This run uses the ASAP7 PDK with modified .lib files. The gates' delay, capacitance and power values were changed, so the results differ from those of the original ASAP7. The other PDK files (.lef, .gds, wire RC) are unchanged.

**config.mk**
```make
export PLATFORM = asap7
export DESIGN_NAME = acc_exec_ctrl_flat
export DESIGN_NICKNAME = d
export VERILOG_FILES = /design/src/rtl/acc_exec_ctrl_if.sv /design/src/rtl/acc_exec_ctrl.sv /design/src/flat_wrapper.sv
export SDC_FILE = /design/constraint.sdc
export NUM_CORES = 1
export LEC_CHECK = 0
export BUFFER_PORTS_ARGS = -buffer_cell BUFx2_ASAP7_75t_R
export CAP_MARGIN = 20
export CORE_UTILIZATION = 35
export CORNER = TC
export DETAILED_ROUTE_END_ITERATION = 10
export GPL_TIMING_DRIVEN = 0
export PLACE_DENSITY = 0.5
export REMOVE_ABC_BUFFERS = 1
export SLEW_MARGIN = 0
export SYNTH_ARGS = -nofsm -noshare
export SYNTH_HDL_FRONTEND = slang
export SYNTH_SLANG_ARGS = --single-unit
export TC_NLDM_LIB_FILES = /design/modified/asap7sc7p5t_AO_RVT_TT_nldm_211120.lib /design/modified/asap7sc7p5t_INVBUF_RVT_TT_nldm_220122.lib /design/modified/asap7sc7p5t_OA_RVT_TT_nldm_211120.lib /design/modified/asap7sc7p5t_SIMPLE_RVT_TT_nldm_211120.lib /design/modified/asap7sc7p5t_SEQ_RVT_TT_nldm_220123.lib
```
**constraint.sdc**
```tcl
# times in ps, capacitances in fF
create_clock -name CLK -period 220 [get_ports CLK]
set_input_delay 22 -clock CLK [delete_from_list [all_inputs] [get_ports CLK]]
set_output_delay 22 -clock CLK [all_outputs]
set_load 2 [all_outputs]
```
**src/rtl/acc_exec_ctrl_if.sv**
```systemverilog
// Instruction, register-load, ALU and status bundle for acc_exec_ctrl.
// slave = controller side, master = instruction source / ALU / observer side.
interface acc_exec_ctrl_if #(
    parameter int SIZE   = 8,
    parameter int REG_AW = 4
);
    logic              instr_valid;
    logic              instr_ready;
    logic [2:0]        instr_op;
    logic [REG_AW-1:0] instr_reg;
    logic              instr_use_carry;

    logic              ld_we;
    logic [REG_AW-1:0] ld_addr;
    logic [SIZE-1:0]   ld_data;

    logic              alu_ce;
    logic [2:0]        alu_op;
    logic [SIZE-1:0]   alu_left;
    logic [SIZE-1:0]   alu_right;
    logic              alu_carry_in;
    logic              alu_carry_out;
    logic [SIZE-1:0]   alu_result;

    logic [SIZE-1:0]   acc;
    logic              carry_flag;
    logic              zero_flag;
    logic              result_valid;

    modport slave (
        input  instr_valid, instr_op, instr_reg, instr_use_carry,
        input  ld_we, ld_addr, ld_data,
        input  alu_carry_out, alu_result,
        output instr_ready, alu_ce, alu_op, alu_left, alu_right, alu_carry_in,
        output acc, carry_flag, zero_flag, result_valid
    );

    modport master (
        output instr_valid, instr_op, instr_reg, instr_use_carry,
        output ld_we, ld_addr, ld_data,
        output alu_carry_out, alu_result,
        input  instr_ready, alu_ce, alu_op, alu_left, alu_right, alu_carry_in,
        input  acc, carry_flag, zero_flag, result_valid
    );
endinterface

```
**src/rtl/acc_exec_ctrl.sv**
```systemverilog
// Accumulator execution controller feeding the ALU; owns acc, C/Z flags and register file.
// Latency: accept->commit 2 cycles (IDLE/EXEC/WB), 1 cycle with ACC_EXEC_FAST_EN (WB removed).
// Backpressure: instr_ready only in IDLE, so one instruction in flight at a time.
module acc_exec_ctrl #(
    parameter int SIZE   = 8,
    parameter int REG_AW = 4
) (
    input  logic           CLK,
    input  logic           RST_N,
    acc_exec_ctrl_if.slave bus
);
    // Only the opcodes with special commit behaviour are named; the rest share the logic path.
    localparam logic [2:0] OP_ADD = 3'd0;
    localparam logic [2:0] OP_SUB = 3'd1;
    localparam logic [2:0] OP_ST  = 3'd7;

`ifdef ACC_EXEC_FAST_EN
    typedef enum logic [1:0] {IDLE, EXEC} state_t;
`else
    typedef enum logic [1:0] {IDLE, EXEC, WB} state_t;
`endif

    state_t            state_q, state_d;
    logic              ready, ce, rvld, commit;
    logic [2:0]        op_q;
    logic [REG_AW-1:0] idx_q;
    logic              cin_q;
    logic [SIZE-1:0]   acc_q;
    logic              c_q, z_q;
    logic [SIZE-1:0]   rf [0:(1<<REG_AW)-1];
    logic [SIZE-1:0]   res;
    logic              cout;

    always_ff @(posedge CLK or negedge RST_N) begin
        if (!RST_N) state_q <= IDLE;
        else        state_q <= state_d;
    end

    always_comb begin
        state_d = state_q;
        ready   = 1'b0;
        ce      = 1'b0;
        rvld    = 1'b0;
        commit  = 1'b0;
        case (state_q)
            IDLE: begin
                ready = 1'b1;
                if (bus.instr_valid) state_d = EXEC;
            end
            EXEC: begin
                ce = 1'b1;
`ifdef ACC_EXEC_FAST_EN
                rvld    = 1'b1;
                commit  = 1'b1;
                state_d = IDLE;
`else
                state_d = WB;
`endif
            end
`ifndef ACC_EXEC_FAST_EN
            WB: begin
                rvld    = 1'b1;
                commit  = 1'b1;
                state_d = IDLE;
            end
`endif
            default: state_d = IDLE;
        endcase
    end

`ifdef ACC_EXEC_FAST_EN
    assign res  = bus.alu_result;
    assign cout = bus.alu_carry_out;
`else
    logic [SIZE-1:0] res_q;
    logic            cout_q;

    always_ff @(posedge CLK or negedge RST_N) begin
        if (!RST_N) begin
            res_q  <= '0;
            cout_q <= 1'b0;
        end else if (state_q == EXEC) begin
            res_q  <= bus.alu_result;
            cout_q <= bus.alu_carry_out;
        end
    end

    assign res  = res_q;
    assign cout = cout_q;
`endif

    always_ff @(posedge CLK or negedge RST_N) begin
        if (!RST_N) begin
            op_q  <= '0;
            idx_q <= '0;
            cin_q <= 1'b0;
            acc_q <= '0;
            c_q   <= 1'b0;
            z_q   <= 1'b1;
            for (int i = 0; i < (1 << REG_AW); i++) rf[i] <= '0;
        end else begin
            // Carry-in is frozen at acceptance so it holds its value after the commit updates C.
            if (ready && bus.instr_valid) begin
                op_q  <= bus.instr_op;
                idx_q <= bus.instr_reg;
                cin_q <= bus.instr_use_carry & c_q;
            end
            if (bus.ld_we) rf[bus.ld_addr] <= bus.ld_data;
            // A store commit is written after the external load so it wins on an address clash.
            if (commit) begin
                if (op_q == OP_ST) begin
                    rf[idx_q] <= res;
                end else begin
                    acc_q <= res;
                    z_q   <= (res == '0);
                    if (op_q == OP_ADD || op_q == OP_SUB) c_q <= cout;
                end
            end
        end
    end

    assign bus.instr_ready  = ready;
    assign bus.alu_ce       = ce;
    assign bus.result_valid = rvld;
    assign bus.alu_op       = op_q;
    assign bus.alu_left     = acc_q;
    assign bus.alu_right    = rf[idx_q];
    assign bus.alu_carry_in = cin_q;
    assign bus.acc          = acc_q;
    assign bus.carry_flag   = c_q;
    assign bus.zero_flag    = z_q;
endmodule

```
**src/flat_wrapper.sv**
```systemverilog
// flat-port wrapper written by rule: the top's interface ports become plain ports
module acc_exec_ctrl_flat 
#(
    parameter int SIZE   = 8,
    parameter int REG_AW = 4
)
  (CLK, RST_N, bus_instr_valid, bus_instr_op, bus_instr_reg, bus_instr_use_carry, bus_ld_we, bus_ld_addr, bus_ld_data, bus_alu_carry_out, bus_alu_result, bus_instr_ready, bus_alu_ce, bus_alu_op, bus_alu_left, bus_alu_right, bus_alu_carry_in, bus_acc, bus_carry_flag, bus_zero_flag, bus_result_valid);
  acc_exec_ctrl_if #(.SIZE(SIZE), .REG_AW(REG_AW)) bus_i ();
  input  logic CLK;
  input  logic RST_N;
  input wire logic [$bits(bus_i.instr_valid)-1:0] bus_instr_valid;
  input wire logic [$bits(bus_i.instr_op)-1:0] bus_instr_op;
  input wire logic [$bits(bus_i.instr_reg)-1:0] bus_instr_reg;
  input wire logic [$bits(bus_i.instr_use_carry)-1:0] bus_instr_use_carry;
  input wire logic [$bits(bus_i.ld_we)-1:0] bus_ld_we;
  input wire logic [$bits(bus_i.ld_addr)-1:0] bus_ld_addr;
  input wire logic [$bits(bus_i.ld_data)-1:0] bus_ld_data;
  input wire logic [$bits(bus_i.alu_carry_out)-1:0] bus_alu_carry_out;
  input wire logic [$bits(bus_i.alu_result)-1:0] bus_alu_result;
  output wire logic [$bits(bus_i.instr_ready)-1:0] bus_instr_ready;
  output wire logic [$bits(bus_i.alu_ce)-1:0] bus_alu_ce;
  output wire logic [$bits(bus_i.alu_op)-1:0] bus_alu_op;
  output wire logic [$bits(bus_i.alu_left)-1:0] bus_alu_left;
  output wire logic [$bits(bus_i.alu_right)-1:0] bus_alu_right;
  output wire logic [$bits(bus_i.alu_carry_in)-1:0] bus_alu_carry_in;
  output wire logic [$bits(bus_i.acc)-1:0] bus_acc;
  output wire logic [$bits(bus_i.carry_flag)-1:0] bus_carry_flag;
  output wire logic [$bits(bus_i.zero_flag)-1:0] bus_zero_flag;
  output wire logic [$bits(bus_i.result_valid)-1:0] bus_result_valid;
  assign bus_i.instr_valid = bus_instr_valid;
  assign bus_i.instr_op = bus_instr_op;
  assign bus_i.instr_reg = bus_instr_reg;
  assign bus_i.instr_use_carry = bus_instr_use_carry;
  assign bus_i.ld_we = bus_ld_we;
  assign bus_i.ld_addr = bus_ld_addr;
  assign bus_i.ld_data = bus_ld_data;
  assign bus_i.alu_carry_out = bus_alu_carry_out;
  assign bus_i.alu_result = bus_alu_result;
  assign bus_instr_ready = bus_i.instr_ready;
  assign bus_alu_ce = bus_i.alu_ce;
  assign bus_alu_op = bus_i.alu_op;
  assign bus_alu_left = bus_i.alu_left;
  assign bus_alu_right = bus_i.alu_right;
  assign bus_alu_carry_in = bus_i.alu_carry_in;
  assign bus_acc = bus_i.acc;
  assign bus_carry_flag = bus_i.carry_flag;
  assign bus_zero_flag = bus_i.zero_flag;
  assign bus_result_valid = bus_i.result_valid;
  acc_exec_ctrl #(.SIZE(SIZE), .REG_AW(REG_AW)) u_core (.CLK(CLK), .RST_N(RST_N), .bus(bus_i));
endmodule
```
**asap7_excerpts/config.mk**
```make
# Excerpt of asap7/config.mk
# The design's config.mk overrides what is set with ?=.
export DONT_USE_CELLS          = *x1p*_ASAP7* *xp*_ASAP7*
export DONT_USE_CELLS          += SDF* ICG*
export IO_PLACER_H             ?= M4
export IO_PLACER_V             ?= M5
export PLACE_DENSITY ?= 0.60
export MIN_ROUTING_LAYER       ?= M2
export MIN_CLK_ROUTING_LAYER   ?= M4
export MAX_ROUTING_LAYER       ?= M7
```
**asap7_excerpts/tech.lef**
```lef
# Excerpt of asap7/lef/asap7_tech_1x_201209.lef
LAYER M1
  TYPE ROUTING ;
  DIRECTION VERTICAL ;
  PITCH 0.036 ;
  WIDTH 0.018 ;
END M1
LAYER M2
  TYPE ROUTING ;
  DIRECTION HORIZONTAL ;
  WIDTH 0.018 ;
  PITCH 0.045 0.036 ;
END M2
LAYER M3
  TYPE ROUTING ;
  DIRECTION VERTICAL ;
  PITCH 0.036 ;
  WIDTH 0.018 ;
END M3
LAYER M4
  TYPE ROUTING ;
  DIRECTION HORIZONTAL ;
  PITCH 0.048 ;
  WIDTH 0.024 ;
END M4
LAYER M5
  TYPE ROUTING ;
  DIRECTION VERTICAL ;
  PITCH 0.048 ;
  WIDTH 0.024 ;
END M5
LAYER M6
  TYPE ROUTING ;
  DIRECTION HORIZONTAL ;
  PITCH 0.064 ;
  WIDTH 0.032 ;
END M6
LAYER M7
  TYPE ROUTING ;
  DIRECTION VERTICAL ;
  PITCH 0.064 ;
  WIDTH 0.032 ;
  TYPE ROUTING ;
  DIRECTION VERTICAL ;
END M7
# Excerpt of asap7/lef/asap7sc7p5t_28_R_1x_220121a.lef
SITE asap7sc7p5t
  CLASS CORE ;
  SIZE 0.054 BY 0.270 ;
END asap7sc7p5t
```
**asap7_excerpts/setRC.tcl**
```tcl
# Excerpt of asap7/setRC.tcl
# Resistance in kohm and capacitance in fF, per um of wire. Final timing uses extracted values instead.
set_layer_rc -layer M2 -resistance 4.62311E-02 -capacitance 1.84542E-01
set_layer_rc -layer M3 -resistance 3.63251E-02 -capacitance 1.53955E-01
set_layer_rc -layer M4 -resistance 2.03083E-02 -capacitance 1.89434E-01
set_layer_rc -layer M5 -resistance 1.93005E-02 -capacitance 1.71593E-01
set_layer_rc -layer M6 -resistance 1.18619E-02 -capacitance 1.76146E-01
set_layer_rc -layer M7 -resistance 1.25311E-02 -capacitance 1.47030E-01
set_wire_rc -signal -resistance 3.23151E-02 -capacitance 1.73323E-01
set_wire_rc -clock -resistance 5.13971E-02 -capacitance 1.44549E-01
```
**asap7_excerpts/modified/cells.lib**
```liberty
/* Modified .lib (not the original ASAP7 values) */
/* An excerpt, not the whole library; the values are the modified ones that the flow read. Cells:
   for some kinds of gate, the type with the most instances after synthesis of the first run. Some
   cells of the worst setup path after synthesis of the first run are included. Some of that path's
   arcs have their delay table, with only the index points near the path's slews and loads. Of an
   arc's conditions, only those that set its delay on the path are kept. The other tables are
   samples, cut to their first index points. Units and nominal conditions, the same in each file,
   are given once. Other cells, attributes and tables are omitted. */
/* /design/modified/asap7sc7p5t_AO_RVT_TT_nldm_211120.lib (modified) */
library (asap7sc7p5t_AO_RVT_TT_nldm_211120) {
  delay_model : table_lookup;
  capacitive_load_unit (1,ff);
  leakage_power_unit : "1pW";
  time_unit : "1ps";
  voltage_unit : "1V";
  nom_voltage : 0.7;
  lu_table_template (delay_template_7x7_x1) {
    variable_1 : input_net_transition;
    variable_2 : total_output_net_capacitance;
  }
  cell (AOI21x1_ASAP7_75t_R) {
    area : 0.11664;
    leakage_power () {
      value : 119.341;
    }
    pin (Y) {
      direction : output;
      function : "(!A1 * !B) + (!A2 * !B)";
      timing () {
        related_pin : "B";
        timing_sense : negative_unate;
        timing_type : combinational;
        when : "(A1 * !A2)";
        cell_rise (delay_template_7x7_x1) {
          index_1 ("5, 10, 20");
          index_2 ("0.36, 0.72");
          values ( \
            "7.21763, 8.4264", \
            "8.44985, 9.63836", \
            "10.7232, 12.2021" \
          );
        }
      }
    }
    pin (A1) {
      direction : input;
      capacitance : 0.945642;
      rise_capacitance : 0.934005;
      fall_capacitance : 0.945642;
    }
    pin (A2) {
      direction : input;
      capacitance : 0.818796;
      rise_capacitance : 0.818796;
      fall_capacitance : 0.818095;
    }
    pin (B) {
      direction : input;
      capacitance : 0.964215;
      rise_capacitance : 0.964215;
      fall_capacitance : 0.96254;
    }
  }
}
/* /design/modified/asap7sc7p5t_INVBUF_RVT_TT_nldm_220122.lib (modified) */
library (asap7sc7p5t_INVBUF_RVT_TT_nldm_211120) {
  lu_table_template (delay_template_7x7_x1) {
    variable_1 : input_net_transition;
    variable_2 : total_output_net_capacitance;
  }
  cell (BUFx2_ASAP7_75t_R) {
    area : 0.0729;
    leakage_power () {
      value : 141.883;
    }
    pin (Y) {
      direction : output;
      function : "A";
    }
    pin (A) {
      direction : input;
      capacitance : 0.614421;
      rise_capacitance : 0.614421;
      fall_capacitance : 0.614364;
    }
  }
  cell (BUFx3_ASAP7_75t_R) {
    area : 0.08748;
    pin (Y) {
      direction : output;
      function : "A";
      timing () {
        related_pin : "A";
        timing_sense : positive_unate;
        timing_type : combinational;
        cell_fall (delay_template_7x7_x1) {
          index_1 ("5, 10, 20, 40");
          index_2 ("5.76, 11.52");
          values ( \
            "20.3629, 26.3479", \
            "21.8912, 27.8966", \
            "25.1755, 31.0285", \
            "30.9761, 37.0038" \
          );
        }
      }
    }
    pin (A) {
      direction : input;
      capacitance : 0.724028;
      rise_capacitance : 0.724028;
      fall_capacitance : 0.724001;
    }
  }
  cell (INVx1_ASAP7_75t_R) {
    area : 0.04374;
    leakage_power () {
      value : 29.6721;
    }
    pin (Y) {
      direction : output;
      function : "!A";
      timing () {
        related_pin : "A";
        timing_sense : negative_unate;
        timing_type : combinational;
        cell_rise (delay_template_7x7_x1) {
          index_1 ("5, 10");
          index_2 ("0.72, 1.44");
          values ( \
            "7.39065, 10.5301", \
            "9.30832, 12.429" \
          );
        }
      }
    }
    pin (A) {
      direction : input;
      capacitance : 0.570334;
      rise_capacitance : 0.570334;
      fall_capacitance : 0.570075;
    }
  }
}
/* /design/modified/asap7sc7p5t_OA_RVT_TT_nldm_211120.lib (modified) */
library (asap7sc7p5t_OA_RVT_TT_nldm_211120) {
  lu_table_template (delay_template_7x7_x1) {
    variable_1 : input_net_transition;
    variable_2 : total_output_net_capacitance;
  }
  power_lut_template (power_template_7x7_x1) {
    variable_1 : input_transition_time;
    variable_2 : total_output_net_capacitance;
  }
  cell (OA211x2_ASAP7_75t_R) {
    area : 0.11664;
    leakage_power () {
      value : 155.277;
    }
    pin (Y) {
      direction : output;
      function : "(A1 * B * C) + (A2 * B * C)";
      timing () {
        related_pin : "C";
        timing_sense : positive_unate;
        timing_type : combinational;
        when : "(A1 * A2 * B)";
        cell_fall (delay_template_7x7_x1) {
          index_1 ("20, 40");
          index_2 ("1.44, 2.88, 5.76");
          values ( \
            "26.9466, 29.554, 33.6565", \
            "31.8554, 34.4589, 38.5866" \
          );
        }
      }
      internal_power () {
        related_pin : "C";
        when : "(!A1 * A2 * B)";
        rise_power (power_template_7x7_x1) {
          index_1 ("5, 10");
          index_2 ("1.44, 2.88");
          values ( \
            "0.193398, 0.199751", \
            "0.191372, 0.197868" \
          );
        }
      }
    }
    pin (A1) {
      direction : input;
      capacitance : 0.522258;
      rise_capacitance : 0.516942;
      fall_capacitance : 0.522258;
    }
    pin (A2) {
      direction : input;
      capacitance : 0.553092;
      rise_capacitance : 0.552817;
      fall_capacitance : 0.553092;
    }
    pin (B) {
      direction : input;
      capacitance : 0.421379;
      rise_capacitance : 0.421379;
      fall_capacitance : 0.414677;
    }
    pin (C) {
      direction : input;
      capacitance : 0.432766;
      rise_capacitance : 0.432766;
      fall_capacitance : 0.423566;
    }
  }
}
/* /design/modified/asap7sc7p5t_SIMPLE_RVT_TT_nldm_211120.lib (modified) */
library (asap7sc7p5t_SIMPLE_RVT_TT_nldm_211120) {
  lu_table_template (delay_template_7x7_x1) {
    variable_1 : input_net_transition;
    variable_2 : total_output_net_capacitance;
  }
  power_lut_template (power_template_7x7_x1) {
    variable_1 : input_transition_time;
    variable_2 : total_output_net_capacitance;
  }
  cell (AND2x2_ASAP7_75t_R) {
    area : 0.08748;
    leakage_power () {
      value : 82.3823;
    }
    pin (Y) {
      direction : output;
      function : "(A * B)";
      timing () {
        related_pin : "A";
        timing_sense : positive_unate;
        timing_type : combinational;
        cell_rise (delay_template_7x7_x1) {
          index_1 ("5, 10, 20");
          index_2 ("1.44, 2.88");
          values ( \
            "18.8367, 22.3102", \
            "20.0109, 23.4739", \
            "22.2488, 25.7058" \
          );
        }
      }
    }
    pin (A) {
      direction : input;
      capacitance : 0.44466;
      rise_capacitance : 0.44466;
      fall_capacitance : 0.432495;
    }
    pin (B) {
      direction : input;
      capacitance : 0.484216;
      rise_capacitance : 0.483943;
      fall_capacitance : 0.484216;
    }
  }
  cell (NAND2x1_ASAP7_75t_R) {
    area : 0.08748;
    leakage_power () {
      value : 104.008;
    }
    pin (Y) {
      direction : output;
      function : "(!A) + (!B)";
      timing () {
        related_pin : "A";
        timing_sense : negative_unate;
        timing_type : combinational;
        cell_rise (delay_template_7x7_x1) {
          index_1 ("5, 10");
          index_2 ("0.72, 1.44");
          values ( \
            "6.95266, 8.93867", \
            "8.10197, 10.1532" \
          );
        }
      }
      internal_power () {
        related_pin : "B";
        rise_power (power_template_7x7_x1) {
          index_1 ("5, 10, 20");
          index_2 ("0.72, 1.44, 2.88");
          values ( \
            "0.248186, 0.258058, 0.266054", \
            "0.238422, 0.246157, 0.255104", \
            "0.228763, 0.234648, 0.243564" \
          );
        }
      }
    }
    pin (A) {
      direction : input;
      capacitance : 0.861459;
      rise_capacitance : 0.861459;
      fall_capacitance : 0.829955;
    }
    pin (B) {
      direction : input;
      capacitance : 0.861588;
      rise_capacitance : 0.860293;
      fall_capacitance : 0.861588;
    }
  }
  cell (NOR2x1_ASAP7_75t_R) {
    area : 0.08748;
    leakage_power () {
      value : 47.5964;
    }
    pin (Y) {
      direction : output;
      function : "(!A * !B)";
      timing () {
        related_pin : "A";
        timing_sense : negative_unate;
        timing_type : combinational;
        cell_rise (delay_template_7x7_x1) {
          index_1 ("5, 10, 20");
          index_2 ("0.72, 1.44, 2.88");
          values ( \
            "6.2674, 8.16202, 11.8945", \
            "7.28277, 9.19235, 12.9442", \
            "8.89489, 11.0198, 14.7917" \
          );
        }
      }
    }
    pin (A) {
      direction : input;
      capacitance : 0.871183;
      rise_capacitance : 0.838456;
      fall_capacitance : 0.871183;
    }
    pin (B) {
      direction : input;
      capacitance : 0.884947;
      rise_capacitance : 0.884947;
      fall_capacitance : 0.882798;
    }
  }
  cell (OR3x1_ASAP7_75t_R) {
    area : 0.08748;
    leakage_power () {
      value : 88.9079;
    }
    pin (Y) {
      direction : output;
      function : "(A) + (B) + (C)";
    }
    pin (A) {
      direction : input;
      capacitance : 0.668405;
      rise_capacitance : 0.668405;
      fall_capacitance : 0.666036;
    }
    pin (B) {
      direction : input;
      capacitance : 0.62496;
      rise_capacitance : 0.61217;
      fall_capacitance : 0.62496;
    }
    pin (C) {
      direction : input;
      capacitance : 0.625283;
      rise_capacitance : 0.611299;
      fall_capacitance : 0.625283;
    }
  }
  cell (OR5x1_ASAP7_75t_R) {
    area : 0.11664;
    pin (Y) {
      direction : output;
      function : "(A) + (B) + (C) + (D) + (E)";
      timing () {
        related_pin : "E";
        timing_sense : positive_unate;
        timing_type : combinational;
        cell_fall (delay_template_7x7_x1) {
          index_1 ("10, 20, 40, 80");
          index_2 ("0.72, 1.44, 2.88, 5.76");
          values ( \
            "40.4812, 44.4144, 50.7531, 61.0723", \
            "42.1209, 46.0586, 52.3921, 62.7097", \
            "44.9315, 48.8811, 55.2057, 65.522", \
            "49.1486, 53.1713, 59.5841, 69.9953" \
          );
        }
      }
    }
    pin (A) {
      direction : input;
      capacitance : 0.583827;
      rise_capacitance : 0.583827;
      fall_capacitance : 0.582286;
    }
    pin (B) {
      direction : input;
      capacitance : 0.530724;
      rise_capacitance : 0.517716;
      fall_capacitance : 0.530724;
    }
    pin (C) {
      direction : input;
      capacitance : 0.528847;
      rise_capacitance : 0.515466;
      fall_capacitance : 0.528847;
    }
    pin (D) {
      direction : input;
      capacitance : 0.529559;
      rise_capacitance : 0.516456;
      fall_capacitance : 0.529559;
    }
    pin (E) {
      direction : input;
      capacitance : 0.571717;
      rise_capacitance : 0.557665;
      fall_capacitance : 0.571717;
    }
  }
  cell (TIEHIx1_ASAP7_75t_R) {
    area : 0.04374;
    leakage_power () {
      value : 0.911906;
    }
    pin (H) {
      direction : output;
      function : "1";
    }
  }
}
/* /design/modified/asap7sc7p5t_SEQ_RVT_TT_nldm_220123.lib (modified) */
library (asap7sc7p5t_SEQ_RVT_TT_nldm_220123) {
  lu_table_template (delay_template_7x7) {
    variable_1 : input_net_transition;
    variable_2 : total_output_net_capacitance;
  }
  power_lut_template (passive_power_template_7x1) {
    variable_1 : input_transition_time;
  }
  cell (DFFASRHQNx1_ASAP7_75t_R) {
    area : 0.37908;
    leakage_power () {
      value : 233.73;
    }
    pin (QN) {
      direction : output;
      function : "IQN";
      timing () {
        related_pin : "CLK";
        timing_sense : non_unate;
        timing_type : rising_edge;
        cell_fall (delay_template_7x7) {
          index_1 ("5, 10");
          index_2 ("1.44, 2.88, 5.76");
          values ( \
            "36.0425, 41.674, 50.0001", \
            "37.1119, 42.7461, 51.0722" \
          );
        }
      }
    }
    pin (CLK) {
      direction : input;
      capacitance : 0.55085;
      rise_capacitance : 0.55085;
      fall_capacitance : 0.548704;
      internal_power () {
        when : "(!D * !RESETN * !SETN * !QN)";
        rise_power (passive_power_template_7x1) {
          index_1 ("5, 10");
          values ( \
            "0.250993, 0.248262" \
          );
        }
      }
    }
    pin (D) {
      direction : input;
      capacitance : 0.668398;
      rise_capacitance : 0.668398;
      fall_capacitance : 0.664918;
    }
    pin (RESETN) {
      direction : input;
      capacitance : 0.88035;
      rise_capacitance : 0.88035;
      fall_capacitance : 0.877416;
    }
    pin (SETN) {
      direction : input;
      capacitance : 1.28455;
      rise_capacitance : 1.28192;
      fall_capacitance : 1.28455;
    }
    ff (IQN,IQNN) {
      clear : "!SETN";
      clocked_on : "CLK";
      next_state : "!D";
      preset : "!RESETN";
    }
  }
}
```
(results with the modified .lib)
* Yosys cells after proc, flatten, opt, wreduce, memory -nomap -nowiden
Index checks and enable logic that the tools add are counted.
** Word-level totals
- Flip-flop bits (word level) :: 157
- Bits in latches :: 0
- RAM bits :: 0
- Bits in read-only memories :: 0
- Bits of input ports :: 33
- Output and inout bits :: 33
- Logic and storage cells :: 64
- Memories kept :: 0
** Cells by class
- $add $sub $neg :: 0
- Multipliers :: 0
- Div/mod/pow operators :: 0
- $lt $le $gt $ge :: 4
- Equal/unequal tests :: 5
- Shifts and indexed selects :: 0
- Multiplexer cells :: 17
- Bitwise gates (word level) :: 4
- Reductions and logical operators :: 9
** Operators with widths (count)
- $mux 128 :: 3
- $bwmux 128 :: 2
- $demux 8 s4 :: 2
- $bmux 8 s4 :: 1
- $mux 8 :: 4
- $ge 5x5->1 const B :: 2
- $lt 5x1->1 const B :: 2
- $not 4->5 :: 2
- $logic_not 8->1 :: 1
- $pmux 2 s2 :: 1
- $eq 3x1->1 const B :: 1
- $eq 3x3->1 const B :: 1
- $logic_and 1x1->1 :: 3
- $logic_not 3->1 :: 1
- $mux 1 :: 3
- $reduce_and 3->1 :: 1
- $eq 2x1->1 const B :: 1
- $eq 2x2->1 const B :: 1
- $logic_not 2->1 :: 1
- $mux 2 :: 1
- $ne 2x2->1 const B :: 1
- $reduce_and 2->1 :: 1
- $and 1x1->1 :: 1
- $logic_or 1x1->1 :: 1
- $not 1->1 :: 1

* Longest topological paths before layout
Gate-level depths: netlist of the first run.
- Depth in word-level cells :: 10
- Gate-level depth with buffers :: 7

* Worst setup path after synthesis of the first run
OpenSTA, ideal clock, no wires.
- Kind :: register -> register
- Start :: register u_core.idx_q[2]
- End :: register u_core.rf[0] (netlist name)
- Setup time :: 14.4 ps
- Arrival :: 199.3 ps
- Data required time :: 205.6 ps
- Slack :: 6.4 ps
- Stages on the path, launching flop included :: 6
- Path buffers :: 1
- Clock period less this slack :: 213.6 ps
- Path through :: DFFASRHQNx1 > OR5x1 > BUFx3 > OR5x1 > OA211x2 > AOI21x1
** Between the ends
- Cells in the longest elaborated chain, start to end :: 8
** RTL lines
- start: declaration :: line acc_exec_ctrl.sv:26 : logic [REG_AW-1:0] idx_q;
- start signal: assignment :: line acc_exec_ctrl.sv:105 : idx_q <= bus.instr_reg;
- $not 4->5 (implied by the code) (*) :: line acc_exec_ctrl.sv:112 : rf[idx_q] <= res;
- $ge 5x5->1 (implied by the code) or $lt 5x1->1 (tied branches) :: line acc_exec_ctrl.sv:112
- $logic_and 1x1->1 (implied by the code) :: line acc_exec_ctrl.sv:112
- $mux 8 (implied by the code) :: line acc_exec_ctrl.sv:112
- $demux 8 s4 (*) :: line acc_exec_ctrl.sv:112
- $bwmux 128 (*) :: line acc_exec_ctrl.sv:112
- $mux 128 (*) :: line acc_exec_ctrl.sv:111 : if (op_q == OP_ST) begin
- $mux 128 (*) :: line acc_exec_ctrl.sv:110 : if (commit) begin
- end signal: indexed assignment :: line acc_exec_ctrl.sv:108 : if (bus.ld_we) rf[bus.ld_addr] <= bus.ld_data;
- end signal: indexed assignment :: line acc_exec_ctrl.sv:112
- end: declaration :: line acc_exec_ctrl.sv:30 : logic [SIZE-1:0] rf [0:(1<<REG_AW)-1];
Mark *: on every way between the ends. The rest lies on a longest branch, timed or not.
A chain may end at the register's enable or synchronous reset.

* Worst setup path after layout of the first run
- Start :: register u_core.idx_q[1]
- End :: output bus_alu_right[7]
** Between the ends
- Cells in the longest elaborated chain, start to end :: 4
** RTL lines
- $not 4->5 (implied by the code) :: line acc_exec_ctrl.sv:127 : assign bus.alu_right = rf[idx_q];
- $bmux 8 s4 :: line acc_exec_ctrl.sv:127
- $mux 8 (implied by the code) (2 in series) :: line acc_exec_ctrl.sv:127
- end: declaration :: line flat_wrapper.sv:24 : output wire logic [$bits(bus_i.alu_right)-1:0] bus_alu_right;
No other way between the ends. The select of a mux whose other input is x is not followed.

* Cells and area after synthesis of the first run, for the excerpt's cell types
** Instances and area
- DFFASRHQNx1 :: count 157, area 59.516 um^2
- INVx1 :: count 101, area 4.418 um^2
- BUFx2 :: count 98, area 7.144 um^2
- OA211x2 :: count 96, area 11.197 um^2
- NAND2x1 :: count 90, area 7.873 um^2
- OR3x1 :: count 76, area 6.648 um^2
- AOI21x1 :: count 64, area 7.465 um^2
- NOR2x1 :: count 53, area 4.636 um^2
- AND2x2 :: count 46, area 4.024 um^2
- OR5x1 :: count 45, area 5.249 um^2
- BUFx3 :: count 10, area 0.875 um^2
- TIEHIx1 :: count 1, area 0.044 um^2
- other types (15) :: count 292, area 33.753 um^2
- all cells :: count 1129, area 152.842 um^2

* Cell delays on the worst setup path before layout of the first run
OpenSTA, ideal clock, no wires.
** Launch
- Kind :: register -> register
- Clock arrival at the launching flip-flop :: 0.0 ps
** Arcs
- DFFASRHQNx1 :: pins CLK -> QN, edges rise -> fall, input slew 0.0 ps, load capacitance 3.28 fF, cell delay 41.8 ps, arrival at the output 41.8 ps
- OR5x1 :: pins E -> Y, edges fall -> fall, input slew 25.3 ps, load capacitance 0.72 fF, cell delay 42.9 ps, arrival at the output 84.7 ps
- BUFx3 :: pins A -> Y, edges fall -> fall, input slew 14.1 ps, load capacitance 5.79 fF, cell delay 23.3 ps, arrival at the output 107.9 ps
- OR5x1 :: pins E -> Y, edges fall -> fall, input slew 15.8 ps, load capacitance 3.39 fF, cell delay 53.5 ps, arrival at the output 161.5 ps
- OA211x2 :: pins C -> Y, edges fall -> fall, input slew 30.3 ps, load capacitance 0.96 fF, cell delay 28.6 ps, arrival at the output 190.1 ps
- AOI21x1 :: pins B -> Y, edges fall -> rise, input slew 8.9 ps, load capacitance 0.67 fF, cell delay 9.2 ps, arrival at the output 199.3 ps
** At the end point
- Arrival :: 199.3 ps
- Data required time :: 205.6 ps
- Slack :: 6.4 ps

(results with the modified .lib)
==> flow_summary_export.csv, run 1 <==
group,metric,value,unit
run_status,status,"complete, but fails checks",
run_status,violations,"setup timing",
setup_path,worstSetupEndpointType,"output port",
die,core-area,433,um^2
grt,grt_start_max_net_pins,63,
clocking,cts_buffer_depth,2,
die,num_rows,77,
pwr,p_sw_frac,0.407,
drt,routed.top_layer,"M7",
grt,grt_overflow,0,
yosys,synthAdderAreaFrac,0,
grt,grt_pass1_wl,7470,um
yosys,post_synth_num_cell_types,27,
timing,finalClockSkew,9.18,ps
setup_path,worstPathMaxFanout,6,
final_layout,nNetsFinal,1454,
timing,hold_viol_final,0,
drt,drt-m2-wl,1950,um
placement,pre_cts_slack,-270,ps
job,maxCapViolations,0,
placement,port_buffers,65,
yosys,avgSynthCellArea,0.135,um^2
yosys,synth_xor_area_frac,0,
yosys,ys_ff_latch,157,
clocking,h-tree-depth,4,
placement,hpwlAfterDp,3020,um
clocking,cts_buffers,17,
timing,finalSetupViolCount,113,
pwr,internal-power,0.00214,W
drt,drc_errors,0,
grt,gr-usage-all-layers,0.120,
timing,layout_min_cycle_time,326,ps
yosys,yosysWarnings,1,
yosys,synth-simple-area-share,0.262,
timing,fmaxAchievable,3070,MHz
drt,drt_iter0_drc,383,
worst_hold_path,hold_class,"primary input to flop",
drt,viasPerCell,8.47,
drt,wl_m3,2620,um
setup_path,cp_slowest_cell,"DFFASRHQNx1",
setup_path,cp_num_buf_inv,4,
drt,drtAntennaViolNets,0,
setup_path,cp_slowest_stage_delay,47,ps
yosys,ys_seq_area_frac,0.389,
timing,period_share,1.48,
setup_path,arrival,304,ps
die,die-area,524,um^2
setup_path,cp_top_family,"buffers and inverters",
final_layout,drive_gt1_frac,0.389,
die,fp.dieW,22.9,um
pwr,comb_power_share,0.453,
grt,grt_pass1_vias,11500,
placement,place_congestion,0.573,
yosys,syn_inst,1129,
clocking,clk_pin_slew,17,ps
final_layout,multi_input_area,82.8,um^2
pwr,p_per_area,19200,nW/um^2
setup_path,critPathRequiredTime,198,ps
timing,tns,-4523,ps
setup_path,start_kind,"flop",
timing,drv_slew,0,
yosys,synth_compound_area_frac,0.262,
yosys,synth_comb_area_leader,"compound AO/OA/AOI/OAI gates",
final_layout,finalNonFillerCells,1588,
pwr,ir_drop,6.46,mV
setup_path,worstSetupPathType,"flop to output port",
timing,hold_slack,5.93,ps
final_layout,syn2layout_area_growth,22.9,%
setup_path,path_cells,"BUFx12 -> BUFx12f -> BUFx16f -> NAND2x1 -> OA211x2 -> OA33x2 -> AND3x4 -> BUFx6f",
timing,rsz0062_at_grt,"true",
die,die_y,22.9,um
clocking,clock_latency,90,ps
final_layout,regArea,59.5,um^2
timing,setup_ws,-106,ps
pwr,p_seq_frac,0.330,
drt,vias,13500,
drt,wl_per_cell,3.34,um
drt,wl_m4,626,um
pwr,clkPwrFrac,0.217,
die,start_util,0.353,
yosys,netlist_area,153,um^2
drt,drtPass1Iterations,4,
drt,wirelength,5310,um
final_layout,fillCellCount,2207,
timing,tightest_slew,260,ps
clocking,cts_tree,"built",
placement,placedCellCount,1399,
final_layout,diodes,0,
clocking,clock-root-buffer,"BUFx4",
timing,slew_headroom,0.187,
pwr,power.switching,0.00147,W
clocking,cts.sinks,157,
pwr,leakage,123,nW
die,io_pins,66,
## what timing repair did
action | 4_1_cts | 5_1_grt
gates cloned | 14 | 3
gates resized for setup | 111 | 18
pin swaps | 95 | 34
endpoints found under the setup margin | 149 | 148
hold buffers | 80 | 2
setup buffers | 53 | 6
endpoints found under the hold margin | 113 | 2
## layout make-up
type | instances | area share
clock buffer | 20 | 0.0249
clock inverter | 12 | 0.0116
inverter | 106 | 0.0266
multi-input combinational | 759 | 0.441
sequential | 157 | 0.317
tap | 154 | 0.0239
tie | 157 | 0.0366
timing repair buffer | 222 | 0.119
timing repair inverter | 1 | 0.000621
## power groups by stage
stage | Combinational [W] | Clock (W) | Sequential (W)
after floorplan | 0.00101 | 0 | 0.00122
after global placement | 0.00130 | 0 | 0.00129
after detailed placement | 0.00134 | 0 | 0.00124
after CTS | 0.00160 | 0.000792 | 0.00119
after global routing | 0.00169 | 0.000821 | 0.00121
final | 0.00164 | 0.000785 | 0.00119
## state kept, by name, indices dropped and copies added, names as in the netlist
name and count:
u_core.bus.alu_carry_in 1, u_core.bus.carry_flag 1, u_core.bus.acc 8, u_core.cout 1, u_core.res 8, u_core.bus.zero_flag 1
u_core.idx_q 4, u_core.rf 128, u_core.bus.alu_op 3, u_core.state_q 2
## worst paths after layout
check / start / to / slack, ps / cells after the start
worst max-delay path: u_core.idx_q[1] / bus_alu_right[7] / -106 / 8
worst min-delay path: bus_ld_data[7] / u_core.rf[7] / 6 / 5
worst max register to register: u_core.idx_q[1] / u_core.rf[102] / -59 / 10
worst min register to register: u_core.cout / u_core.bus.carry_flag / 46 / 2
max in group asynchronous: RST_N / u_core.rf[111] / 89 / 7
min in group asynchronous: RST_N / u_core.rf[91] / 16 / 6
## cells in the mapped netlist
library cell,count,area share
AND5x2,2,0.0038
DFFASRHQNx1,157,0.39
OR2x2,1,0.00057
NAND2x1,90,0.052
NOR2x1,53,0.030
BUFx4f,2,0.0015
OR4x1,31,0.021
AND5x1,19,0.014
OA33x2,8,0.0076
INVx2,5,0.0019
BUFx2,98,0.047
OR5x1,45,0.034
BUFx3,10,0.0057
AOI21x1,64,0.049
AO221x1,8,0.0076
TIEHIx1,1,0.00029
BUFx6f,2,0.0019
OA21x2,73,0.049
AND2x2,46,0.026
OAI21x1,8,0.0061
OA31x2,32,0.046
AND4x1,23,0.015
OR3x1,76,0.043
INVx1,101,0.029
OA211x2,96,0.073
AND3x1,36,0.021
AO21x1,42,0.024
## placed cells by master, fill, tap and decap left out, types with 4 or more instances in the layout
master | netlist | routed
OA31x2 | 32 | 32
NOR2x1 | 53 | 46
BUFx2 | 98 | 135
OAI21x1 | 8 | 8
AO21x1 | 42 | 42
BUFx24 | 0 | 5
BUFx10 | 0 | 16
DFFASRHQNx1 | 157 | 157
OA211x2 | 96 | 96
OA33x2 | 8 | 8
AOI21x1 | 64 | 64
OR3x1 | 76 | 74
AND4x1 | 23 | 21
AND2x2 | 46 | 41
NAND2x1 | 90 | 84
AO221x1 | 8 | 8
AND5x1 | 19 | 17
AND3x1 | 36 | 33
BUFx3 | 10 | 35
BUFx12f | 0 | 10
INVx4 | 0 | 4
BUFx4f | 2 | 4
NAND2x2 | 0 | 6
OA21x2 | 73 | 73
OR4x1 | 31 | 29
INVx2 | 5 | 11
OR4x2 | 0 | 5
NOR2x2 | 0 | 7
AND5x2 | 2 | 5
TIEHIx1 | 1 | 157
INVx1 | 101 | 94
BUFx6f | 2 | 31
OR5x1 | 45 | 42
## per-layer routing
| layer | track usage | vias to the layer above |
|---|---|---|
| M1 | - | 4541 |
| M2 | 0.274 | 7845 |
| M3 | 0.242 | 981 |
| M4 | 0.0473 | 82 |
| M5 | 0.0237 | 4 |
| M6 | 0 | 2 |
| M7 | 0.000851 | - |
## worst register-to-register path, stage delays in order (launching register included)
cell and delay, ps:
DFFASRHQNx1 48, BUFx6f 25, BUFx12f 21, BUFx12f 21, BUFx3 17, BUFx4f 15, OR4x2 38, BUFx6f 21
BUFx6f 23, NOR2x2 17, OA21x2 20
## per-stage QoR
| step | util | instance area (um^2) | total power [W] |
|---|---|---|---|
| floorplan | - | 151 | 0.00223 |
| global route | 0.434 | 188 | 0.00372 |
| finish | 0.434 | 188 | 0.00361 |
| CTS | 0.430 | 186 | 0.00359 |
| global placement | 0.370 | 160 | 0.00260 |
| detailed placement | 0.375 | 163 | 0.00258 |
## logic make-up (layout without fill, tap and decap cells)
kind of cell,count (synthesis),after routing
DFF,157,157
and+or+nand+nor,422,428
AOI/OAI and AO/OA,331,331
other,1,157
buffers and inverters,218,361
(Power assumes the default switching activity.)
==> run 2, diff against run 1 <==
==> constraint.sdc (replaced) <==
# times in ps, capacitances in fF
create_clock -name CLK -period 220 [get_ports CLK]
set_input_delay 44 -clock CLK [delete_from_list [all_inputs] [get_ports CLK]]
set_output_delay 44 -clock CLK [all_outputs]
set_load 2 [all_outputs]
(results with the modified .lib)
==> run 2 against run 1 <==
Compared with the run above:
- the run still ends with setup timing unresolved
- combinational power hardly changed
- global-route usage is 0.097 points lower
- sequential share of layout area is 0.29 points higher
- first-iteration DRC count is 14% lower
- setup slack worse by 20 ps
- count of clock-buffer cells in the layout stayed put
- die area stayed put
- largest cell class unchanged
- utilization is 0.40 points lower
- final cell count is 2.4% lower
- critical path type unchanged
- highest routed layer unchanged
- via count is 0.65% lower
==> flow_summary_export.csv, run 2 (synthesis results as in run 1) <==
group,metric,value,unit
run_status,status,"complete, but fails checks",
run_status,violations,"setup timing",
clocking,clock_latency,90,ps
timing,period_share,1.57,
placement,hpwlAfterDp,3020,um
clocking,clock-root-buffer,"BUFx4",
clocking,h-tree-depth,4,
clocking,cts_buffer_depth,2,
die,fp.dieW,22.9,um
die,io_pins,66,
timing,rsz0062_at_grt,"true",
setup_path,worstPathMaxFanout,6,
placement,port_buffers,65,
timing,hold_slack,5.60,ps
pwr,ir_drop,5.60,mV
final_layout,final_util,0.430,
clocking,cts_buffers,17,
drt,drc_errors,0,
drt,viasPerCell,8.62,
grt,grt_overflow,0,
die,start_util,0.353,
die,die_y,22.9,um
timing,tns,-5651,ps
setup_path,critPathRequiredTime,176,ps
final_layout,largest_reg_flops,128,
setup_path,rr_startpoint,"u_core.idx_q[1]",
final_layout,nNetsFinal,1416,
die,die-area,524,um^2
pwr,p_per_area,19400,nW/um^2
timing,hold_viol_final,0,
final_layout,syn2layout_area_growth,21.8,%
drt,drtAntennaViolNets,0,
timing,finalSetupViolCount,131,
timing,slew_headroom,0.356,
drt,vias,13400,
grt,grt_start_max_net_pins,63,
setup_path,start_kind,"flop",
worst_hold_path,hold_class,"primary input to flop",
drt,wl_per_cell,3.42,um
clocking,cts_tree,"built",
final_layout,diodes,0,
clocking,cts.sinks,157,
drt,drt-m2-wl,2000,um
drt,wl_m4,590,um
timing,drv_slew,0,
drt,drt_iter0_drc,329,
timing,tightest_slew,206,ps
grt,grt_pass1_wl,7400,um
final_layout,multi_input_area,83.2,um^2
worst_hold_path,min-delay-start,"bus_instr_valid",
timing,layout_min_cycle_time,346,ps
final_layout,regArea,59.5,um^2
timing,finalClockSkew,9.62,ps
die,core-area,433,um^2
final_layout,top_register,"u_core.rf",
clocking,clk_pin_slew,16,ps
grt,gr-usage-all-layers,0.119,
drt,wirelength,5300,um
timing,setup_ws,-126,ps
timing,fmaxAchievable,2890,MHz
final_layout,drive_gt1_frac,0.378,
final_layout,final_cell_mix,"157 x DFFASRHQNx1, 157 x TIEHIx1, 96 x OA211x2",
setup_path,worstSetupPathType,"flop to output port",
final_layout,fillCellCount,2187,
setup_path,critPathLaunch,"u_core.idx_q[1]",
setup_path,worstSetupEndpointType,"output port",
die,num_rows,77,
pwr,leakage,121,nW
grt,grt_pass1_vias,11300,
setup_path,arrival,302,ps
job,maxCapViolations,0,
drt,wl_m3,2590,um
drt,drtPass1Iterations,4,
placement,place_congestion,0.573,
[run 2: timing repair]
item,4_1_cts,5_1_grt
hold buffers,32,5
setup buffers,57,8
gates cloned,14,3
endpoints found under the hold margin,63,5
setup endpoints to repair,150,146
pin swaps,93,39
gates resized for setup,124,26
[run 2: power by group]
part	internal [W]	switching [W]	leakage, nW
logic	0.000794	0.000834	91.1
clock network	0.000363	0.000422	8.22
registers	0.000984	0.000212	21.7
[run 2: routing by layer]
layer | vias up | part of all wire | global-route usage
M5 | 2 | 0.021 | 0.0256
M3 | 1007 | 0.49 | 0.235
M2 | 7808 | 0.38 | 0.282
M1 | 4465 | - | -
M6 | 2 | 0 | 0
M4 | 84 | 0.11 | 0.0402
M7 | - | 0.00057 | 0.000638
[run 2: path summary, 6_finish.rpt]
| check | end | slack (ps) | cells after the start |
|---|---|---|---|
| max in group asynchronous | u_core.rf[111] | 54 | 6 |
| max | bus_alu_right[7] | -126 | 8 |
| max reg2reg | u_core.rf[93] | -61 | 10 |
| min | u_core.state_q[0] | 6 | 3 |
| min reg2reg | u_core.bus.carry_flag | 44 | 2 |
| min in group asynchronous | u_core.rf[36] | 12 | 4 |
[run 2: cell type report]
class,count,share of cell area
Multi-Input combinational cell,759,0.447
Sequential cell,157,0.320
Timing Repair Buffer,184,0.107
Tie cell,157,0.0369
Inverter,106,0.0274
Clock buffer,20,0.0251
Tap cell,154,0.0241
Clock inverter,12,0.0117
Timing Repair inverter,1,0.000548
[run 2: stage by stage]
| stage | std cells | setup slack, ps | area [um^2] | power (W) |
|---|---|---|---|---|
| floorplan | 1173 | -286 | 151 | 0.00223 |
| global placement | 1392 | -412 | 160 | 0.00260 |
| detailed placement | 1399 | -270 | 163 | 0.00258 |
| CTS | 1534 | -128 | 184 | 0.00357 |
| global route | 1550 | -139 | 186 | 0.00372 |
| finish | 1550 | -126 | 186 | 0.00361 |
[run 2: critical path, cell delays in order, from the launching register on]
cell	delay, ps
DFFASRHQNx1	47
BUFx12	28
BUFx12f	18
BUFx16f	19
NAND2x1	7
OA211x2	22
OA33x2	26
AND3x4	25
BUFx6f	16
